--- src/rtl/mux_nt1_scan.sv ---
// Registered N-to-1 word selector with manual, auto-scan, freeze and single-step modes.
// out and cur_sel always load together, so cur_sel names the channel currently shown on out.
module mux_nt1_scan #(
  parameter int unsigned WIDTH       = 32,
  parameter int unsigned CHANNELS    = 16,
  parameter int unsigned SEL_W       = 4,
  parameter int unsigned SCAN_PERIOD = 4
) (
  input  logic                      clk,
  input  logic                      rst,
  input  logic [1:0]                mode,
  input  logic [SEL_W-1:0]          s,
  input  logic                      step,
  input  logic [CHANNELS*WIDTH-1:0] in_bus,
  output logic [WIDTH-1:0]          out,
  output logic [SEL_W-1:0]          cur_sel,
  output logic                      valid,
  output logic                      sel_err
);

  localparam logic [1:0] ModeManual = 2'b00;
  localparam logic [1:0] ModeScan   = 2'b01;
  localparam logic [1:0] ModeFreeze = 2'b10;
  localparam logic [1:0] ModeStep   = 2'b11;

  localparam int unsigned DivW = (SCAN_PERIOD > 1) ? $clog2(SCAN_PERIOD) : 1;
  localparam logic [DivW-1:0] DivLast = DivW'(SCAN_PERIOD - 1);

  // One extra bit so CHANNELS == 2**SEL_W is representable.
  localparam logic [SEL_W:0] NumCh  = CHANNELS[SEL_W:0];
  localparam logic [SEL_W:0] ChLast = NumCh - 1'b1;

  logic [WIDTH-1:0] out_q, out_d;
  logic [SEL_W-1:0] cur_sel_q, cur_sel_d;
  logic             valid_q, valid_d;
  logic             sel_err_q, sel_err_d;
  logic [DivW-1:0]  div_q, div_d;
  logic             load;
  logic [WIDTH-1:0] word;

  // Wraps at the last channel; an out-of-range index also recovers to 0.
  function automatic logic [SEL_W-1:0] inc_sel(input logic [SEL_W-1:0] x);
    if ({1'b0, x} >= ChLast) begin
      return '0;
    end
    return x + SEL_W'(1);
  endfunction

  always_comb begin
    cur_sel_d = cur_sel_q;
    valid_d   = valid_q;
    sel_err_d = sel_err_q;
    div_d     = '0;
    load      = 1'b1;
    unique case (mode)
      ModeManual: begin
        cur_sel_d = s;
        valid_d   = 1'b1;
        sel_err_d = ({1'b0, s} >= NumCh);
      end
      ModeScan: begin
        if (div_q == DivLast) begin
          cur_sel_d = inc_sel(cur_sel_q);
        end else begin
          div_d = div_q + DivW'(1);
        end
        valid_d   = 1'b1;
        sel_err_d = 1'b0;
      end
      ModeFreeze: begin
        load  = 1'b0;
        div_d = div_q;
      end
      ModeStep: begin
        if (step) begin
          cur_sel_d = inc_sel(cur_sel_q);
        end
        valid_d   = 1'b1;
        sel_err_d = 1'b0;
      end
    endcase
  end

  always_comb begin
    word = '0;
    for (int k = 0; k < CHANNELS; k++) begin
      if (cur_sel_d == SEL_W'(k)) begin
        word = in_bus[k*WIDTH +: WIDTH];
      end
    end
    out_d = load ? word : out_q;
  end

  always_ff @(posedge clk) begin
    if (rst) begin
      out_q     <= '0;
      cur_sel_q <= '0;
      valid_q   <= 1'b0;
      sel_err_q <= 1'b0;
      div_q     <= '0;
    end else begin
      out_q     <= out_d;
      cur_sel_q <= cur_sel_d;
      valid_q   <= valid_d;
      sel_err_q <= sel_err_d;
      div_q     <= div_d;
    end
  end

  assign out     = out_q;
  assign cur_sel = cur_sel_q;
  assign valid   = valid_q;
  assign sel_err = sel_err_q;

endmodule
--- config.mk ---
export PLATFORM = ihp-sg13g2
export DESIGN_NAME = mux_nt1_scan
export DESIGN_NICKNAME = d
export VERILOG_FILES = /design/src/rtl/mux_nt1_scan.sv
export SDC_FILE = /design/constraint.sdc
export NUM_CORES = 1
export LEC_CHECK = 0
export BUFFER_PORTS_ARGS = -buffer_cell sg13g2_buf_2
export CAP_MARGIN = 20
export CORE_UTILIZATION = 40
export DETAILED_ROUTE_END_ITERATION = 10
export PLACE_DENSITY = 0.88
export SETUP_SLACK_MARGIN = 0.1
export SLEW_MARGIN = 20
export SYNTH_ARGS = -nofsm -noshare
export SYNTH_HDL_FRONTEND = slang
export SYNTH_SLANG_ARGS = --single-unit
--- constraint.sdc ---
create_clock -name clk -period 1.9 [get_ports clk]
set_input_delay 0.095 -clock clk [delete_from_list [all_inputs] [get_ports clk]]
set_output_delay 0.095 -clock clk [all_outputs]
set_load 0.02 [all_outputs]
==> metrics.md, run 1 <==
| Metric | Value |
|---|---|
| Hold Startpoint | rst |
| Flop2flop setup slack | 0.10 ns |
| Synth top area share | 17.7% |
| HP Class | primary input to flop |
| Final setup violation count | 0 |
| Max-fanout violation count | 0 |
| Vias in the first global route | 9,432 |
| Die width | 200 um |
| Avg WL per Cell | 42.4 um |
| Most frequent cells in the layout | buf_2, a22oi_1, buf_1, and4_1, mux2_1 |
| Fin. max-slew vios | 0 |
| Final Routed Wirelength | 61,500 um |
| Initial antenna violation count | 0 |
| Placed instance area | 16,000 um^2 |
| Min Tclk post-route | 1.80 ns |
| CTS sink cnt | 39 |
| WS Path Type | flop to flop |
| Dpl cells | 1,420 |
| Gpl congestion | 0.617 |
| FF-to-FF path depth | 12 |
| Netlist cell types | 36 |
| Fillers | 1,514 |
| Worst Slack Setup Final | 0.103 ns |
| Synthesized area | 10,800 um^2 |
| Worst Tran Pin Value | 0.402 ns |
| Maximum vdd ir drop | 8.16 mV |
| Total number of vias | 10,000 |
| Initial core utilization | 40.6% |
| Reg-to-Reg Start | cur_sel[0]$_SDFF_PP0_ |
| #FFs+latches synth | 39 |
| DRC | 0 |
| Max transition margin | 84.0% |
| I/O pin total | 559 |
| Largest net degree at the start of global routing | 9 |
| Die area | 39,800 um^2 |
| Worst R2R End | out[10]$_SDFFE_PP0N_ |
| Register area share after synthesis | 17.7% |
| H-tree lvl count | 3 |
| Critical path launch point type | flop |
| Commonest non-fill, non-tap cell in the layout | buf_2 |
| Initial DRC count | 910 |
| Clock skew | 0.00281 ns |
| Synth-to-Final Area Change | 54.8% |
| Root buf cell | buf_8 |
| Tap Count | 0 |
| End of the worst hold path | cur_sel[3]$_SDFF_PP0_ |
| Hold depth | 2 |
| CP Data Required Time | 1.96 ns |
| Maximum clock rate | 557 MHz |
| Cts-stage hold buffer count | 0 |
| Antenna Diode Count | 0 |
| Drt pass-1 iters | 5 |
| Final net count | 1,974 |
| Fin crit share | 94.6% |
| First-pass GRT wire length | 81,700 um |
| Synth area leader | dfrbpq_1 |
| Setup TNS | 0 ns |
| Core Box Area | 26,700 um^2 |
| Status | finished, final reports clean |
| DRT antenna net count | 0 |
| Hold Violations, Final | 0 |
| GRT Total Usage | 19.4% |
| CTS tree | built |
| Max Cap Viol | 0 |
| Arrival @ worst endpoint | 1.86 ns |
| Synth area leaders | dfrbpq_1, a22oi_1, and4_1 |
| Clk buf depth | 2 |
| Vias/cell | 6.92 |
| Rows | 43 |
| Leak | 746 nW |
| Crit Path Max Fanout | 8 |
| Layout cell share with drive strength beyond 1 | 51.0% |
| HPWL after DPL | 53,500 um |
| CP Capture Type | flop |
| Total CTS buffers | 9 |
| Reg clk slew, reported paths | 0.03 ns |
| RSZ-0062 raised after global routing | true |
| PortBufs | 557 |
| GRT overflow | 0 |
| Synthesis Warnings | 1 |
| Final non-filler cell total | 1,452 |
| PwrDens | 207 nW/um^2 |
| DIE HEIGHT | 200 um |
| Mean Syn Cell Area | 14.2 um^2 |
| Worst-skew pair later-pin latency | 0.18 ns |
| Design Area, Final | 16,800 um^2 |
| Post-Synthesis Cells | 762 |
| Most used DFF post-synth | dfrbpq_1 |
| Place WS | -0.117 ns |
[how the worst max path moves through the flow]
stage / cells past startpoint / startpoint / to
finish: 12 / cur_sel[0]$_SDFF_PP0_ / out[10]$_SDFFE_PP0N_
floorplan: 13 / cur_sel[0]$_SDFF_PP0_ / out[5]$_SDFFE_PP0N_
global route: 11 / div_q[0]$_SDFFE_PP0N_ / out[20]$_SDFFE_PP0N_
detailed placement: 13 / mode[1] / out[18]$_SDFFE_PP0N_
CTS: 12 / div_q[1]$_SDFFE_PP0N_ / out[12]$_SDFFE_PP0N_
global placement: 12 / mode[0] / out[18]$_SDFFE_PP0N_
[synth_stat cells, types with 2 or more instances]
library cell / count
nand2_1: 34
and4_1: 57
or3_1: 2
nand3b_1: 4
nand3_1: 41
nand4_1: 14
nor3_2: 5
mux2_1: 43
nor4_2: 4
buf_2: 18
buf_8: 33
and3_1: 21
nor4_1: 3
inv_1: 9
buf_16: 9
a21oi_1: 30
buf_1: 17
nor2_2: 5
a21oi_2: 35
dfrbpq_1: 39
nor2b_1: 8
nor2_1: 10
a221oi_1: 21
a21o_1: 13
a22oi_1: 170
nor3_1: 5
nand2b_1: 6
buf_4: 19
o21ai_1: 38
and2_1: 43
[report_power, final]
part           switching [mW]  internal (mW)  total (mW)
logic                   0.802          0.777        1.58
clock network           0.265          0.350       0.616
registers              0.0420           1.24        1.28
total                    1.11           2.36        3.47
[what timing repair did]
item                                    CTS  global route
endpoints found under the setup margin   32            32
gates resized for setup                  22            64
setup buffers                            11            11
pin swaps                                 6            39
[through the flow]
stage | utilization (%) | power (mW) | hold WS, ns
2_1_floorplan | - | 2.05 | 0.291
6_report | 62.8 | 3.47 | 0.137
3_5_place_dp | 59.9 | 2.75 | 0.325
3_3_place_gp | 59.9 | 2.73 | 0.281
4_1_cts | 61.4 | 3.38 | 0.123
5_1_grt | 62.8 | 3.58 | 0.138
[cells by family (layout without fill, tap and decap cells)]
kind of cell	Yosys count	after routing	synth area share, %
AO/OA/AOI/OAI	308	308	31.9
AND/OR/NAND/NOR	265	265	26.5
buffers and inverters	105	757	16.6
multiplexers	43	43	7.21
flip-flops	39	39	17.7
other	2	40	0.134
[critical path, stage by stage, from the launching register on]
cell and delay, ns:
dfrbpq_2 0.22, buf_8 0.09, nand2_2 0.07, buf_1 0.09
nor3_2 0.10, a21oi_2 0.11, buf_1 0.12, nand2_1 0.14
buf_4 0.19, mux2_1 0.18, a22oi_1 0.10, and4_1 0.20
a21oi_2 0.06
[registers in the layout, summed over array words and instances, names as in the netlist]
register  count
cur_sel       4
out          32
div_q         2
valid         1
[routing by layer]
layer | wire length (um) | track usage [%] | up-vias
Metal2 | 26900 | 45.0 | 4765
Metal1 | - | - | 4372
Metal5 | 314 | 0.142 | -
Metal3 | 28100 | 31.8 | 863
Metal4 | 6210 | 1.90 | 42
[layout make-up]
type / instances / area [um^2] / area share (%)
Timing Repair Buffer: 738 / 7100 / 42.4
Multi-Input combinational cell: 616 / 7190 / 42.9
Tie cell: 40 / 290 / 1.73
Sequential cell: 39 / 1920 / 11.4
Inverter: 9 / 50.8 / 0.303
Clock buffer: 9 / 212 / 1.27
Clock inverter: 1 / 5.44 / 0.0325
(Power assumes the default switching activity.)
==> inputs of run 2 (changes only) <==
--- a/config.mk
+++ b/config.mk
@@ -7,6 +7,7 @@
 export LEC_CHECK = 0
 export BUFFER_PORTS_ARGS = -buffer_cell sg13g2_buf_2
 export CAP_MARGIN = 20
+export CORE_ASPECT_RATIO = 1.75
 export CORE_UTILIZATION = 40
 export DETAILED_ROUTE_END_ITERATION = 10
 export PLACE_DENSITY = 0.88
==> run 2 against run 1 <==
Effect of this change: die area is 1.1% higher; hold slack worse by 0.0091 ns; sequential power hardly changed.
==> metrics.md, run 2 (same netlist as run 1, synthesis figures left out) <==
| Metric | Value |
|---|---|
| I/O pin total | 559 (unchanged) |
| HP Class | primary input to flop |
| DIE HEIGHT | 253 um (+27%) |
| Final Routed Wirelength | 61,700 um (+0.19%) |
| Total CTS buffers | 9 (unchanged) |
| Metal2 wire length | 24,400 um (-9.5%) |
| Max-fanout violation count | 0 (unchanged) |
| Fin crit share | 98.9% (+4.3 points) |
| Tap Count | 0 (unchanged) |
| Arrival @ worst endpoint | 1.94 ns (+0.08 ns) |
| Avg WL per Cell | 41.7 um (-1.6%) |
| Worst-skew pair later-pin latency | 0.18 ns (about the same) |
| Final setup violation count | 0 (unchanged) |
| H-tree lvl count | 3 (unchanged) |
| Status | finished, final reports clean |
| Leak | 743 nW (-0.36%) |
| Fin. max-slew vios | 0 (unchanged) |
| DRT antenna net count | 0 (unchanged) |
| RSZ-0062 raised after global routing | true |
| Dpl cells | 1,399 (-1.5%) |
| Clk buf depth | 2 (unchanged) |
| GRT Total Usage | 19.2% (-0.17 points) |
| Crit Path Max Fanout | 8 (unchanged) |
| Layout cell share with drive strength beyond 1 | 52.6% (+1.6 points) |
| CP Data Required Time | 1.96 ns (about the same) |
| Gpl congestion | 0.674 (+9.1%) |
| Vias in the first global route | 9,594 (+1.7%) |
| Core Box Area | 26,700 um^2 (unchanged) |
| Metal3 wire len | 28,500 um (+1.4%) |
| CTS sink cnt | 39 (unchanged) |
| Antenna Diode Count | 0 (unchanged) |
| Final non-filler cell total | 1,479 (+1.9%) |
| Max Cap Viol | 0 (unchanged) |
| Fillers | 1,401 (-7.5%) |
| Cts-stage hold buffer count | 0 (unchanged) |
| Hold_ws | 0.128 ns (-0.00905 ns) |
| PwrDens | 206 nW/um^2 (-0.42%) |
| Metal4 Wirelength | 8650 um (+39%) |
| Max transition margin | 78.9% (-5.0 points) |
| Critical path launch point type | flop |
| Die area | 40,300 um^2 (+1.1%) |
| Initial core utilization | 40.6% (unchanged) |
| First-pass GRT wire length | 82,000 um (+0.37%) |
| Design Area, Final | 17,200 um^2 (+2.7%) |
| Final design utilization | 64.5% (+1.7 points) |
| Min Tclk post-route | 1.88 ns (+0.0819 ns) |
| Die width | 159 um (-20%) |
| Overall power | 3.55 mW (+2.3%) |
| WS Path Type | flop to flop |
| Placed instance area | 15,700 um^2 (-2.1%) |
| DRC | 0 (unchanged) |
| Final net count | 2,001 (+1.4%) |
| Initial DRC count | 1,305 (+43%) |
| Worst Tran Pin Value | 0.528 ns (+0.126 ns) |
| Initial antenna violation count | 0 (unchanged) |
| Flop2flop setup slack | 0.02 ns (-0.08 ns) |
| Maximum clock rate | 532 MHz (-4.4%) |
| Total number of vias | 10,200 (+1.7%) |
| Commonest non-fill, non-tap cell in the layout | buf_2 |
| Largest net degree at the start of global routing | 9 (unchanged) |
| CP Capture Type | flop |
| Drt pass-1 iters | 6 (+1) |
| CTS tree | built |
| PortBufs | 557 (unchanged) |
| Rows | 57 (+33%) |
| Vias/cell | 6.90 (-0.18%) |
| Hold Violations, Final | 0 (unchanged) |
| Root buf cell | buf_8 |
| Synth-to-Final Area Change | 59.0% |
| HPWL after DPL | 51,900 um (-2.9%) |
| Reg clk slew, reported paths | 0.04 ns (about the same) |
| Most frequent cells in the layout | buf_2, a22oi_1, buf_1, and4_1, buf_8 |
| GRT overflow | 0 (unchanged) |
| Maximum vdd ir drop | 4.01 mV (-51%) |
| Clock skew | 0.00807 ns (+0.00526 ns) |
| Max reg flops | 32 (unchanged) |
==> run 2: cell types whose count changed in the layout (fill, tap and decap cells not counted), moves of 3 or more <==
cell and change:
buf_2 +8, buf_4 +7, buf_8 +7, and2_1 -4, and2_2 +4, buf_1 +4, a21oi_1 -3, a21oi_2 +3
==> run 2: area by class of cell <==
type | instances | area, um^2 | share of cell area [%]
clock buffers | 9 | 212 | 1.23
clock inverters | 1 | 5.44 | 0.0316
inverters | 9 | 50.8 | 0.295
multi-input cells | 616 | 7220 | 41.9
tie cells | 40 | 290 | 1.69
flip-flops and latches | 39 | 1920 | 11.1
repair buffers | 765 | 7520 | 43.7
==> run 2: worst max-delay path: stages, from the launching register on <==
cell and delay (ns):
dfrbpq_2 0.23, nand2_2 0.11, o21ai_1 0.16, buf_2 0.13, buf_1 0.07, nand2_1 0.07, a221oi_1 0.19, buf_2 0.16
and2_2 0.13, buf_8 0.10, buf_2 0.12, a22oi_1 0.09, and4_1 0.13, a21oi_2 0.06
==> run 2: timing repair <==
| item | CTS | global route |
|---|---|---|
| pin swaps | 21 | 85 |
| gates resized for setup | 42 | 116 |
| setup buffers | 23 | 47 |
| setup endpoints to repair | 32 | 32 |
==> run 2: final timing paths <==
check,startpoint,end,cells past startpoint
worst max-delay path,cur_sel[0]$_SDFF_PP0_,out[26]$_SDFFE_PP0N_,13
worst min-delay path,rst,cur_sel[3]$_SDFF_PP0_,2
worst max register to register,cur_sel[0]$_SDFF_PP0_,out[26]$_SDFFE_PP0N_,13
worst min register to register,valid$_SDFFE_PP0P_,valid$_SDFFE_PP0P_,2
==> run 2: per-stage QoR <==
stage / setup WS (ns) / setup TNS, ns
finish: 0.0215 / 0
global route: -0.0447 / -0.247
CTS: 0.0786 / 0
detailed placement: -0.192 / -2.33
global placement: -0.130 / -0.650
floorplan: 0.263 / 0
==> run 2: report_power, final <==
| part | internal (mW) | total [mW] | switching, mW |
|---|---|---|---|
| Clock | 0.351 | 0.639 | 0.288 |
| Sequential | 1.24 | 1.28 | 0.0428 |
| Combinational | 0.819 | 1.63 | 0.815 |
==> run 2: metal layers <==
| layer | share of wire, % | global-route usage, % | up-vias |
|---|---|---|---|
| Metal1 | - | - | 4431 |
| Metal2 | 40 | 43.6 | 4713 |
| Metal4 | 14 | 3.77 | 38 |
| Metal3 | 46 | 31.2 | 1028 |
| Metal5 | 0.24 | 0 | - |
==> inputs of run 3 (changes only) <==
--- a/config.mk
+++ b/config.mk
@@ -5,12 +5,13 @@
 export SDC_FILE = /design/constraint.sdc
 export NUM_CORES = 1
 export LEC_CHECK = 0
+export ABC_AREA = 1
 export BUFFER_PORTS_ARGS = -buffer_cell sg13g2_buf_2
-export CAP_MARGIN = 20
-export CORE_ASPECT_RATIO = 1.75
+export CAP_MARGIN = 5
+export CORE_ASPECT_RATIO = 0.8
 export CORE_UTILIZATION = 40
 export DETAILED_ROUTE_END_ITERATION = 10
-export PLACE_DENSITY = 0.88
+export PLACE_DENSITY = 0.82
 export SETUP_SLACK_MARGIN = 0.1
 export SLEW_MARGIN = 20
 export SYNTH_ARGS = -nofsm -noshare
==> run 3 against run 2 <==
Effect of this change: clock skew is 0.0047 ns lower; critical endpoint is now cur_sel[1]$_SDFF_PP0_; clock power is 8.9% lower; global-route usage down 2.0 points; count of clock-buffer cells in the layout unchanged; area after synthesis is 31% higher; power up 12%; sequential cell count did not move; combinational power increased by 30%; fmax barely moved; synthesized cell count up 76%.
==> metrics.md, run 3 <==
| Metric | Value |
|---|---|
| Core Box Area | 34,900 um^2 (+31%) |
| Flop2flop setup slack | 0.02 ns (about the same) |
| CTS sink cnt | 39 (unchanged) |
| Critical path, cell by cell | nand2_2, inv_1, nand2_2, nand2_2, nand2_2, nand2_2, nand2_2, buf_1, buf_1, buf_1, buf_1, buf_1, buf_1, buf_1, buf_1, buf_1, buf_1, buf_1, buf_1, buf_1, buf_1, a21oi_1 |
| H-tree lvl count | 3 (unchanged) |
| Die width | 245 um (+54%) |
| CP Data Required Time | 1.94 ns (-0.02 ns) |
| First-pass GRT wire length | 94,400 um (+15%) |
| Fin crit share | 98.9% (about the same) |
| Clk buf depth | 2 (unchanged) |
| Register area share after synthesis | 13.5% (-4.2 points) |
| CTS tree | built |
| GRT overflow | 0 (unchanged) |
| Max reg flops | 32 (unchanged) |
| Clock skew | 0.00339 ns (-0.00468 ns) |
| HP Class | primary input to flop |
| Mean Syn Cell Area | 10.6 um^2 (-26%) |
| DRT antenna net count | 0 (unchanged) |
| Worst Tran Pin Value | 0.291 ns (-0.238 ns) |
| Critical path launch point type | flop |
| Leak | 1010 nW (+36%) |
| GRT Total Usage | 17.2% (-2.0 points) |
| Placed instance area | 19,200 um^2 (+23%) |
| Synthesis Warnings | 1 (unchanged) |
| Synth area leader | nand3_1 |
| Vias in the first global route | 11,700 (+22%) |
| Reg-to-Reg Start | div_q[0]$_SDFFE_PP0N_ |
| Arrival @ worst endpoint | 1.92 ns (-0.02 ns) |
| Worst-skew pair later-pin latency | 0.17 ns (about the same) |
| Reg clk slew, reported paths | 0.03 ns (about the same) |
| Hold depth | 2 (unchanged) |
| Final Routed Wirelength | 69,400 um (+13%) |
| Initial DRC count | 1,269 (-2.8%) |
| Maximum clock rate | 532 MHz (about the same) |
| Total CTS buffers | 9 (unchanged) |
| DRC | 0 (unchanged) |
| Count leader, synth | nand3_1 |
| FF-to-FF path depth | 22 (+9) |
| Rows | 44 (-23%) |
| Hold Violations, Final | 0 (unchanged) |
| RSZ-0062 raised after global routing | true |
| Synth top area share | 25.9% (+8.2 points) |
| Worst R2R End | cur_sel[1]$_SDFF_PP0_ |
| Synthesized area | 14,200 um^2 (+31%) |
| Final design utilization | 59.3% (-5.3 points) |
| Largest net degree at the start of global routing | 9 (unchanged) |
| PortBufs | 557 (unchanged) |
| Layout cell share with drive strength beyond 1 | 40.2% (-12 points) |
| Tap Count | 0 (unchanged) |
| Most used DFF post-synth | dfrbpq_1 |
| End of the worst hold path | valid$_SDFFE_PP0P_ |
| Initial antenna violation count | 0 (unchanged) |
| WS Path Type | flop to flop |
| Design Area, Final | 20,700 um^2 (+20%) |
| Worst path slowest cell | dfrbpq_2 |
| Max-fanout violation count | 0 (unchanged) |
| Worst Path Buf+Inv | 15 (+10) |
| Final setup violation count | 0 (unchanged) |
| CP Capture Type | flop |
| Total number of vias | 12,400 (+21%) |
| Drt pass-1 iters | 5 (-1) |
| Maximum single-stage delay on the critical path | 0.20 ns (-0.03 ns) |
| Netlist cell types | 23 (-36%) |
| Max transition margin | 88.4% (+9.5 points) |
| Crit Path Max Fanout | 5 (-3) |
| Most common cell on crit path | buf_1 |
| PwrDens | 193 nW/um^2 (-6.5%) |
| Root buf cell | buf_8 |
| Delay-heaviest family, CP | buffers and inverters |
| #FFs+latches synth | 39 (unchanged) |
| Maximum vdd ir drop | 7.88 mV (+97%) |
| I/O pin total | 559 (unchanged) |
| Synth-to-Final Area Change | 45.9% |
| Hold Startpoint | rst |
| Synth area leaders | nand3_1, dfrbpq_1, nand2_1 |
| Min Tclk post-route | 1.88 ns (+0.00141 ns) |
| Final net count | 2,634 (+32%) |
| Fillers | 2,168 (+55%) |
| Most frequent cells in the layout | buf_2, nand3_1, nand2_1, buf_1, nor2_1 |
| Post-Synthesis Cells | 1,342 (+76%) |
| Status | finished, final reports clean |
| Synth cell count leaders | nand3_1, nand2_1, nor2_1 |
| Fin. max-slew vios | 0 (unchanged) |
| Antenna Diode Count | 0 (unchanged) |
| Commonest non-fill, non-tap cell in the layout | buf_2 |
| Avg WL per Cell | 32.9 um (-21%) |
| HPWL after DPL | 60,300 um (+16%) |
| Initial core utilization | 40.6% (about the same) |
| Vias/cell | 5.86 (-15%) |
| DIE HEIGHT | 203 um (-20%) |
| Cts-stage hold buffer count | 0 (unchanged) |
| Gpl congestion | 0.676 (+0.30%) |
| Max Cap Viol | 0 (unchanged) |
| Die area | 49,900 um^2 (+24%) |
run 3: cell count changes after synthesis, sizes merged, moves of 43 or more:
cell   before  now
nor2       15  177
nand3      41  404
mux2       43    0
nand2      35  247
nor2b       9  159
and2       44    0
and4       57    0
inv         9   97
a22oi     170    1
run 3: cell families (layout without fill, tap and decap cells):
logic type             Yosys count  count (layout)  share of synthesized area [%]
AOI/OAI and AO/OA               75              75                           4.85
buffers and inverters          206             938                           19.3
DFF                             39              39                           13.5
other                            2              40                          0.102
and+or+nand+nor               1020            1020                           62.3
run 3: per-layer routing:
layer,wire length (um),global-route usage (%)
Metal2,30500,39.4
Metal3,32200,29.0
Metal4,6530,1.74
Metal5,197,0.103
run 3: repair_timing:
item                                    4_1_cts  5_1_grt
setup buffers                                15       53
gates resized for setup                      23      147
pin swaps                                    11       45
endpoints found under the setup margin       31       32
run 3: report_power, final:
group / switching [mW] / total, mW / internal (mW)
registers: 0.0416 / 1.29 / 1.24
logic: 1.12 / 2.12 / 0.999
clock network: 0.232 / 0.582 / 0.349
total: 1.39 / 3.98 / 2.59
run 3: metrics by stage:
step	TNS, ns	power, mW	std cells	hold slack (ns)	setup slack (ns)
4_1_cts	0	3.77	2059	0.0977	0.0884
6_report	0	3.98	2112	0.106	0.0201
3_5_place_dp	-0.351	3.17	2034	0.282	-0.0710
3_3_place_gp	0	3.13	2033	0.277	0.00912
2_1_floorplan	0	2.43	1380	0.250	0.433
5_1_grt	-0.0430	4.17	2112	0.0929	-0.0430
run 3: worst max path at each step:
stage                          start                    end  depth (start not counted)
4_1_cts        cur_sel[0]$_SDFF_PP0_    out[5]$_SDFFE_PP0N_                         19
5_1_grt        div_q[0]$_SDFFE_PP0N_  cur_sel[1]$_SDFF_PP0_                         22
6_report       div_q[0]$_SDFFE_PP0N_  cur_sel[1]$_SDFF_PP0_                         22
3_5_place_dp   cur_sel[0]$_SDFF_PP0_   out[16]$_SDFFE_PP0N_                         17
3_3_place_gp   cur_sel[0]$_SDFF_PP0_   out[11]$_SDFFE_PP0N_                         16
2_1_floorplan  cur_sel[0]$_SDFF_PP0_    out[9]$_SDFFE_PP0N_                         15
run 3: worst register-to-register path: cells and delay by family (launching register included):
| kind | cells | stage delay, ns |
|---|---|---|
| AO/OA/AOI/OAI | 1 | 0.09 |
| buffers and inverters | 15 | 1.07 |
| flip-flops | 1 | 0.20 |
| AND/OR/NAND/NOR | 6 | 0.38 |
run 3: final cells by class:
type                       count  area (um^2)  share of cell area [%]
clock inverter                 1         5.44                  0.0263
inverter                      97          537                    2.60
multi-input combinational   1095         9710                    47.0
tie                           40          290                    1.40
sequential                    39         1920                    9.28
timing repair buffer         831         8000                    38.7
clock buffer                   9          212                    1.03
